**src/rtl/fp_fma_narrow.sv**
```systemverilog
// Narrows a full-width fixed-point FMA sum back to Q(ibits).(fbits) with round-half-to-even
// and saturation, through an elastic two-stage valid/acknowledge pipeline.
module fp_fma_narrow #(
    parameter int unsigned ibits    = 12,
    parameter int unsigned fbits    = 20,
    parameter int unsigned id_bits  = 8,
    parameter int unsigned cnt_bits = 16
) (
    input  logic                     clock,
    input  logic                     reset,
    input  logic [2*(ibits+fbits):0] r,
    input  logic                     r_is_signed,
    input  logic [id_bits-1:0]       iid,
    input  logic                     ivalid,
    output logic                     iacknowledge,
    output logic [ibits+fbits-1:0]   q,
    output logic                     qsat,
    output logic [id_bits-1:0]       oid,
    output logic                     ovalid,
    input  logic                     oacknowledge,
    output logic [cnt_bits-1:0]      sat_count,
    input  logic                     sat_clear
);
    localparam int unsigned W  = ibits + fbits;
    localparam int unsigned XW = 2 * W + 2;  // r plus one sign/zero extension bit
    localparam int unsigned NW = XW - fbits;

    logic                s1_valid_q;
    logic                s1_signed_q;
    logic [NW-1:0]       s1_val_q;
    logic [id_bits-1:0]  s1_id_q;
    logic                s2_valid_q;
    logic                s2_sat_q;
    logic [W-1:0]        s2_data_q;
    logic [id_bits-1:0]  s2_id_q;
    logic [cnt_bits-1:0] sat_count_q;

    logic                s1_advance;
    logic [XW-1:0]       r_ext;
    logic                round_up;
    logic [NW-1:0]       rounded;
    logic [W-1:0]        sat_data;
    logic                sat_flag;

    assign s1_advance   = !s2_valid_q || oacknowledge;
    assign iacknowledge = ivalid && (!s1_valid_q || s1_advance);

    // Guard set and (sticky or odd lsb) gives half-to-even for either sign in two's complement.
    always_comb begin
        r_ext    = {r_is_signed & r[XW-2], r};
        round_up = r_ext[fbits-1] & ((|r_ext[fbits-2:0]) | r_ext[fbits]);
        rounded  = r_ext[XW-1:fbits] + NW'(round_up);
    end

    always_comb begin
        sat_data = s1_val_q[W-1:0];
        sat_flag = 1'b0;
        if (s1_signed_q) begin
            // In range only when every bit from W-1 upward matches the sign.
            if (!(&s1_val_q[NW-1:W-1]) && (|s1_val_q[NW-1:W-1])) begin
                sat_flag = 1'b1;
                sat_data = s1_val_q[NW-1] ? {1'b1, {(W-1){1'b0}}} : {1'b0, {(W-1){1'b1}}};
            end
        end else if (|s1_val_q[NW-1:W]) begin
            sat_flag = 1'b1;
            sat_data = '1;
        end
    end

    always_ff @(posedge clock) begin
        if (!reset) begin
            s1_valid_q  <= 1'b0;
            s2_valid_q  <= 1'b0;
            s2_sat_q    <= 1'b0;
            sat_count_q <= '0;
        end else begin
            if (iacknowledge) begin
                s1_valid_q <= 1'b1;
            end else if (s1_advance) begin
                s1_valid_q <= 1'b0;
            end

            if (s1_advance) begin
                s2_valid_q <= s1_valid_q;
                if (s1_valid_q) begin
                    s2_sat_q <= sat_flag;
                end
            end

            if (sat_clear) begin
                sat_count_q <= '0;
            end else if (s2_valid_q && oacknowledge && s2_sat_q && !(&sat_count_q)) begin
                sat_count_q <= sat_count_q + cnt_bits'(1);
            end
        end
    end

    always_ff @(posedge clock) begin
        if (iacknowledge) begin
            s1_val_q    <= rounded;
            s1_signed_q <= r_is_signed;
            s1_id_q     <= iid;
        end
        if (s1_advance && s1_valid_q) begin
            s2_data_q <= sat_data;
            s2_id_q   <= s1_id_q;
        end
    end

    assign q         = s2_data_q;
    assign qsat      = s2_sat_q;
    assign oid       = s2_id_q;
    assign ovalid    = s2_valid_q;
    assign sat_count = sat_count_q;

endmodule

```
**config.mk**
```make
export PLATFORM = asap7
export DESIGN_NAME = fp_fma_narrow
export DESIGN_NICKNAME = d
export VERILOG_FILES = /design/src/rtl/fp_fma_narrow.sv
export SDC_FILE = /design/constraint.sdc
export NUM_CORES = 1
export LEC_CHECK = 0
export ABC_AREA = 0
export CAP_MARGIN = 20
export CORE_MARGIN = 1.2
export CORE_UTILIZATION = 48
export CORNER = TC
export CTS_CLUSTER_DIAMETER = 15
export CTS_CLUSTER_SIZE = 10
export DETAILED_ROUTE_END_ITERATION = 7
export DONT_BUFFER_PORTS = 1
export GPL_ROUTABILITY_DRIVEN = 0
export MAX_ROUTING_LAYER = M5
export PLACE_DENSITY = 0.75
export SYNTH_ARGS = -nofsm -noshare
export SYNTH_HDL_FRONTEND = slang
export SYNTH_SLANG_ARGS = --single-unit
```
**constraint.sdc**
```tcl
# times in ps, capacitances in fF
create_clock -name clock -period 450 [get_ports clock]
set_input_delay 0 -clock clock [delete_from_list [all_inputs] [get_ports clock]]
set_output_delay 0 -clock clock [all_outputs]
set_load 0.5 [all_outputs]
```
* Word-level counts from Yosys, hierarchy flattened
Cells that the tools add are included.
W data, S select, Z words.
** Cells by class
- Bitwise logic cells :: 4
- $add $sub $neg :: 2
- Multiplexer cells :: 9
- Reductions and logical operators :: 20
** Operators by type and width (number)
- $mux W32 :: 4
- $add A46 B1 Y46 :: 1
- $reduce_or A19 Y1 :: 1
- $add A16 B1 Y16 const B :: 1
- $reduce_and A16 Y1 :: 1
- $reduce_and A15 Y1 :: 1
- $reduce_or A15 Y1 :: 1
- $reduce_or A14 Y1 :: 1
- $logic_and A1 B1 Y1 :: 6
- $mux W1 :: 5
- $logic_not A1 Y1 :: 4
- $and A1 B1 Y1 :: 2
- $logic_or A1 B1 Y1 :: 2
- $reduce_and A2 Y1 :: 1
- $reduce_bool A2 Y1 :: 1
- $reduce_or A2 Y1 :: 1
- $not A1 Y1 :: 1
- $or A1 B1 Y1 :: 1
** Word-level totals
- Bits of input ports :: 79
- Flip-flop bits (word level) :: 114

* Longest topological paths before layout
Gate-level depths: netlist of run 1.
- Depth in word-level cells :: 5
- Mapped depth :: 6

* Worst setup path after synthesis of run 1
OpenSTA, ideal clock, no wires.
- Path kind :: reg-to-reg
- Start :: reg sat_count_q[2] (netlist: sat_count[2])
- End :: reg sat_count_q[12] (netlist: sat_count[12])
- Period minus slack after synthesis :: 296.0 ps
- Arrival time :: 275.9 ps
- Setup slack :: 154.0 ps
- Cell stages (with the launch flop) :: 7
- Buffers on the path :: 1
- Path through :: DFFHQNx1 > OR4x1 > OR5x1 > BUFx3 > OR5x1 > OAI21x1 > AND3x2
** Between the ends
- Word-level cells in the longest chain between the ends :: 3
- Elaborated cells between the ends (all ways) :: 4
- Classes of those cells :: 1 x add/sub; 3 x reduce/logical
** Ends and longest elaborated chain
- from (decl) :: line 36 : logic [cnt_bits-1:0] sat_count_q;
- from (signal assigned) :: line 93 : sat_count_q <= sat_count_q + cnt_bits'(1);
- parallel branches: the longest is 3 deep, another holds $add A16 B1 Y16
Parallel ways; which one is timed is not known.
A chain may end at the register's enable or synchronous reset.

* Worst setup path in the final report of run 1
- Start :: reg s2_valid_q (netlist: ovalid)
- End :: reg s1_val_q[33]
** Between the ends
- Word-level cells in the longest chain between the ends :: 4
** Ends and longest elaborated chain
- from (decl) :: line 32 : logic s2_valid_q;
- from (signal assigned) :: line 84 : s2_valid_q <= s1_valid_q;
- $logic_not A1 Y1 :: line 45 : assign s1_advance = !s2_valid_q || oacknowledge;
- $logic_or A1 B1 Y1 :: line 45
- $logic_or A1 B1 Y1 :: line 46 : assign iacknowledge = ivalid && (!s1_valid_q || s1_advance);
- $logic_and A1 B1 Y1 :: line 46
- to (signal assigned) :: line 100 : s1_val_q <= rounded;
- to (decl) :: line 30 : logic [NW-1:0] s1_val_q;
No other way between the ends.

==> results of run 1 <==
power groups by stage:
stage	Combinational, uW	Clock, uW	Sequential [uW]
2_1_floorplan	90.3	0	379
3_3_place_gp	95.8	0	383
3_5_place_dp	97.0	0	384
4_1_cts	130	405	376
5_1_grt	156	415	378
6_report	148	403	376
stage by stage:
stage / std cells / area [sq um] / utilization, %
2_1_floorplan: 632 / 85.8 / -
3_3_place_gp: 702 / 86.6 / 50.3
3_5_place_dp: 702 / 86.6 / 50.3
4_1_cts: 883 / 104 / 60.2
5_1_grt: 983 / 111 / 64.4
6_report: 983 / 111 / 64.4
final cells by class:
class                      instances  area [sq um]
clock inverter                     8         0.642
sequential                       114          33.2
clock buffer                      24          5.51
inverter                          73          3.19
tap                               96          2.80
fill                             755          61.2
timing repair buffer             253          18.6
multi-input combinational        415          47.0
worst max-delay path by stage:
stage,to,slack [ps],cells past startpoint
final,s1_val_q[33]$_DFFE_PP_,123,5
after global routing,iacknowledge,115,4
after CTS,iacknowledge,127,4
after detailed placement,sat_count[12]$_SDFFE_PP0P_,141,5
after global placement,sat_count[12]$_SDFFE_PP0P_,146,5
after floorplan,sat_count[12]$_SDFFE_PP0P_,154,6
synthesized netlist by cell type (all sizes together):
| master | n |
|---|---|
| NAND2 | 57 |
| AO211 | 1 |
| AOI211 | 3 |
| OAI22 | 31 |
| AO21 | 18 |
| AND5 | 17 |
| OA211 | 20 |
| XNOR2 | 9 |
| OR4 | 10 |
| OA31 | 9 |
| OA21 | 48 |
| OAI21 | 6 |
| BUF | 30 |
| NOR3 | 3 |
| OR2 | 2 |
| XOR2 | 26 |
| OR3 | 7 |
| AND3 | 33 |
| NOR2 | 15 |
| DFFHQN | 114 |
| NAND3 | 2 |
| OR5 | 6 |
| AND4 | 33 |
| AND2 | 38 |
| AOI21 | 21 |
| INV | 73 |
layer usage:
layer / wire [um] / vias up / track usage (%)
M7: 0 / - / -
M6: 0 / 0 / -
M5: 114 / 0 / 4.14
M4: 210 / 109 / 3.80
M3: 1040 / 461 / 18.8
M2: 658 / 3653 / 18.2
M1: - / 2701 / -
worst max-delay path: cells and delay by family, from the launching register on:
| kind | cells | cell delay [ps] |
|---|---|---|
| AOI/OAI and AO/OA | 2 | 86 |
| buffers and inverters | 2 | 71 |
| DFF | 1 | 70 |
| and+or+nand+nor | 1 | 38 |
registers in the layout, indices dropped and copies added (netlist names):
signal,count
s1_val_q,46
q,32
sat_count,16
oid,8
s1_id_q,8
ovalid,1
qsat,1
s1_signed_q,1
s1_valid_q,1
logic make-up after synthesis:
kind of cell | synth area share, %
compound gates | 22.4
xor+xnor | 6.63
buf+inv | 6.46
simple gates | 25.8
flops | 38.8
cell usage in the layout, fill, tap and decap left out, types with 7 or more instances in the layout:
master,netlist,routed
OA31x2,9,9
AND2x2,37,37
AO21x1,18,18
NAND2x1,57,57
XOR2x2,24,24
OR4x1,10,10
OA211x2,20,20
AND5x1,13,13
OA21x2,48,48
AND3x1,31,31
OR3x1,7,7
DFFHQNx1,114,114
AND4x1,30,30
BUFx2,25,250
BUFx10,0,17
OAI22x1,31,31
NOR2x1,15,15
AOI21x1,21,21
INVx1,73,73
==> impl_metrics.toml, run 1 <==
[detailed_routing]
drc = 0
viasPerCell = 7.04
vias = 6924
route.antenna.remaining_nets = 0
drt_first_iter_violations = 135
post_drt_wl_per_cell_um = 2.06
wl_mm = 2.03
drtPass1Iterations = 3

[clock_tree]
clockBufferDepth = 2
cts-root-buf = "BUFx4"
cts_resized = 0
clock-sinks = 114
htreeDepth = 4
path_clk_slew_ps = 14
numCtsBuffers = 17
insertion_delay_ps = 83
postCtsHoldBufs = 149
postCtsSetupBuffers = 0
cts_tree = "done"

[power_and_ir_drop]
combPwrFrac_pct = 16.0
p_per_area_nw_per_um2 = 8350
total_power_uw = 927
p_int_uw = 698
p_sw_uw = 228
swShare_pct = 24.6
ir_worst_vdd_mv = 3.05
p_leak_uw = 0.0936
p_clk_share_pct = 43.4
power_frac_seq_pct = 40.6

[floorplan]
num_rows = 48
fp.dieW_um = 15.8
start_util_pct = 49.8
core_sq_um = 172
dieArea_sq_um = 249
fp.dieH_um = 15.8
io_pins = 138

[sta]
setup_slack_ps = 123
hold_viol = 0
setup_viol = 0
rsz0062_at_grt = "no"
fmax_mhz = 3060
worstMarginPinSlew_ps = 201
finalCriticalPeriod_ps = 327
slew_violations = 0
skew_ps = 5.26
fin_crit_sh_pct = 72.6
maxSlewHeadroom_pct = 37.1
fin_hold_ws_ps = 3.67
finalSetupTns_ps = 0

[logic_synthesis]
synth.avg_cell_area_sq_um = 0.136
synthTopCellsByArea = "DFFHQNx1 39%, NAND2x1 5.8%, OA21x2 5.7%"
synth-seq-area-share_pct = 38.8
yosys.cell_types.count = 36
syn-instance-count = 632
syn_nets = 711
yosysWarnings = 1
netlist_area_sq_um = 85.8
yosys.area.top_type = "DFFHQNx1"
ys_ff_latch = 114
synth_top_area_share_pct = 38.8

[cells_and_area]
nNetsFinal = 953
areaGrowthSynthToFinish_pct = 29.3
drive_above_1_share_pct = 49.8
diodes = 0

[run]
max_cap_viol_count = 0

[grt]
grt_max_degree = 86
first_global_vias = 6183
gr-usage-all-layers_pct = 12.0
grt_pass1_wl_mm = 2.98
gr-total-overflow = 0

[critical_path]
worstSetupStartpoint = "ovalid$_SDFFE_PN0P_"
start_kind = "flip-flop"
r2r_cells = 5
crit_type = "flip-flop to flip-flop"
r2r_slack_ps = 123
worstPathMaxFanout = 85
cpPeakStageDelay_ps = 70
required_ps = 520
worstPathArrival_ps = 397
cp_cell_sequence = "OR2x2 -> OAI21x1 -> BUFx6f -> OA31x2 -> BUFx2"
cp-end-kind = "flip-flop"
critPathSlowestCell = "DFFHQNx1"
timing.rr.end = "s1_val_q[33]$_DFFE_PP_"
reg2reg_from = "ovalid$_SDFFE_PN0P_"

[worst_hold_path]
min-delay-start = "r[37]"
holdPathStages = 5
hold_path.class = "input port to flip-flop"
whs_endpoint = "s1_val_q[17]$_DFFE_PP_"

[placed_design]
place_hpwl_mm = 1.27
dp_slack_ps = 141
io_buffer_count = 0

[outcome]
status = "finished, final reports clean"
Power figures use the tool's default switching activity.
==> run 2: changes to the inputs <==
Settings changed: PLACE_DENSITY 0.75 to 0.78.
Clock period 450 ps to 270 ps, I/O delays scaled along.
==> run 2 against run 1 <==
Compared with the run above: the flow now finishes with violations (negative setup slack); utilization up 3.1 points; clock skew down 0.33 ps; first-iteration DRC count up 34%; sequential power up 65%; design area up 4.8%; register-to-register slack worse by 140 ps; global-route usage up 0.57 points; die area unchanged; critical path type unchanged.
==> impl_metrics.toml, run 2 (synthesis gave the netlist of run 1 again) <==
[cells_and_area]
postLayoutCellArea_sq_um = 116
final_common_cell = "BUFx2"
utilization_pct = 67.5
nFillCells = 715
regMostFlops = "s1_val_q"
drive_above_1_share_pct = 53.1
multi_input_comb_area_sq_um = 47.2
largest_register_ffs = 46
areaGrowthSynthToFinish_pct = 35.6
regArea_sq_um = 33.2
most-common-layout-cells = "261 x BUFx2, 114 x DFFHQNx1, 72 x INVx1"
diodes = 0
nNetsFinal = 1007

[detailed_routing]
drc = 0
wl_mm = 2.16
drtPass1Iterations = 4
vias = 7201
viasPerCell = 6.94
route.antenna.remaining_nets = 0
post_drt_wl_per_cell_um = 2.08
drt_first_iter_violations = 181

[power_and_ir_drop]
p_clk_share_pct = 44.1
p_sw_uw = 388
p_int_uw = 1200
combPwrFrac_pct = 16.9
swShare_pct = 24.4
power_frac_seq_pct = 39.1
ir_worst_vdd_mv = 5.18
p_leak_uw = 0.103
p_per_area_nw_per_um2 = 13700

[sta]
maxSlewHeadroom_pct = 66.6
fmax_mhz = 3530
finalSetupTns_ps = -63.7
hold_viol = 0
setup_slack_ps = -13.0
finalCriticalPeriod_ps = 283
fin_crit_sh_pct = 105
worstMarginPinSlew_ps = 107
slew_violations = 0
rsz0062_at_grt = "yes"
setup_viol = 7
fin_hold_ws_ps = 3.94
skew_ps = 4.93

[clock_tree]
clockBufferDepth = 2
insertion_delay_ps = 83
path_clk_slew_ps = 14
htreeDepth = 4
cts-root-buf = "BUFx4"
numCtsBuffers = 17
clock-sinks = 114
cts_tree = "done"

[critical_path]
r2r_slack_ps = -13
worstPathMaxFanout = 8
crit_type = "flip-flop to flip-flop"
required_ps = 340
start_kind = "flip-flop"
worstPathArrival_ps = 353
cp-end-kind = "flip-flop"

[grt]
grt_pass1_wl_mm = 3.07
first_global_vias = 6421
gr-total-overflow = 0
gr-usage-all-layers_pct = 12.6
grt_max_degree = 65

[floorplan]
fp.dieH_um = 15.8
core_sq_um = 172
io_pins = 138
start_util_pct = 49.8
num_rows = 48
fp.dieW_um = 15.8
dieArea_sq_um = 249

[outcome]
violations = "negative setup slack"
status = "complete, but fails checks"

[worst_hold_path]
hold_path.class = "input port to flip-flop"

[placed_design]
io_buffer_count = 0
dpl_cell_area_sq_um = 90.3
dp_slack_ps = -25.2
place_hpwl_mm = 1.35

[run]
max_cap_viol_count = 0
==> run 2: routing by layer <==
metal | vias to the layer above | GRT usage (%) | wire length, um
M1 | 2810 | - | -
M2 | 3772 | 18.4 | 683
M3 | 504 | 20.5 | 1140
M4 | 115 | 3.42 | 215
M5 | 0 | 4.74 | 114
M6 | 0 | - | 0
M7 | - | - | 0
==> run 2: cell type report <==
type	count	share of cell area, %
Clock buffer	26	5.05
Timing Repair Buffer	307	20.1
Sequential cell	114	28.6
Multi-Input combinational cell	415	40.6
Clock inverter	6	0.464
Tap cell	96	2.41
Inverter	73	2.76
==> run 2: power groups by stage <==
stage          combinational, uW  clock [uW]  sequential, uW
2_1_floorplan                151           0             631
3_3_place_gp                 177           0             633
3_5_place_dp                 179           0             634
4_1_cts                      236         699             621
5_1_grt                      281         720             624
6_report                     268         700             621
==> run 2: critical path, stage by stage (launching register included) <==
cell and delay (ps):
DFFHQNx1 55, OR4x1 44, OR5x2 70, OR5x1 55
OAI21x1 17, AND3x2 29
==> run 2: metrics by stage <==
| step | std cells | total power (uW) |
|---|---|---|
| after floorplan | 632 | 782 |
| after global placement | 741 | 810 |
| after detailed placement | 741 | 813 |
| after CTS | 933 | 1560 |
| after global routing | 1037 | 1620 |
| final | 1037 | 1590 |
==> run 2: timing repair <==
action / in CTS / in global routing
setup endpoints to repair: 8 / 35
setup buffers: 3 / 2
resized for setup: 1 / 5
pin swaps: 7 / 4
hold endpoints to repair: 103 / 90
hold buffers: 157 / 102
==> run 2: worst paths after layout <==
check / startpoint / end / cells after the start
worst max register to register: sat_count[0]$_SDFFE_PP0P_ / sat_count[12]$_SDFFE_PP0P_ / 5
worst min register to register: q[8]$_DFFE_PP_ / q[8]$_DFFE_PP_ / 1
worst min-delay path: r[49] / s1_val_q[29]$_DFFE_PP_ / 5
worst max-delay path: sat_count[0]$_SDFFE_PP0P_ / sat_count[12]$_SDFFE_PP0P_ / 5
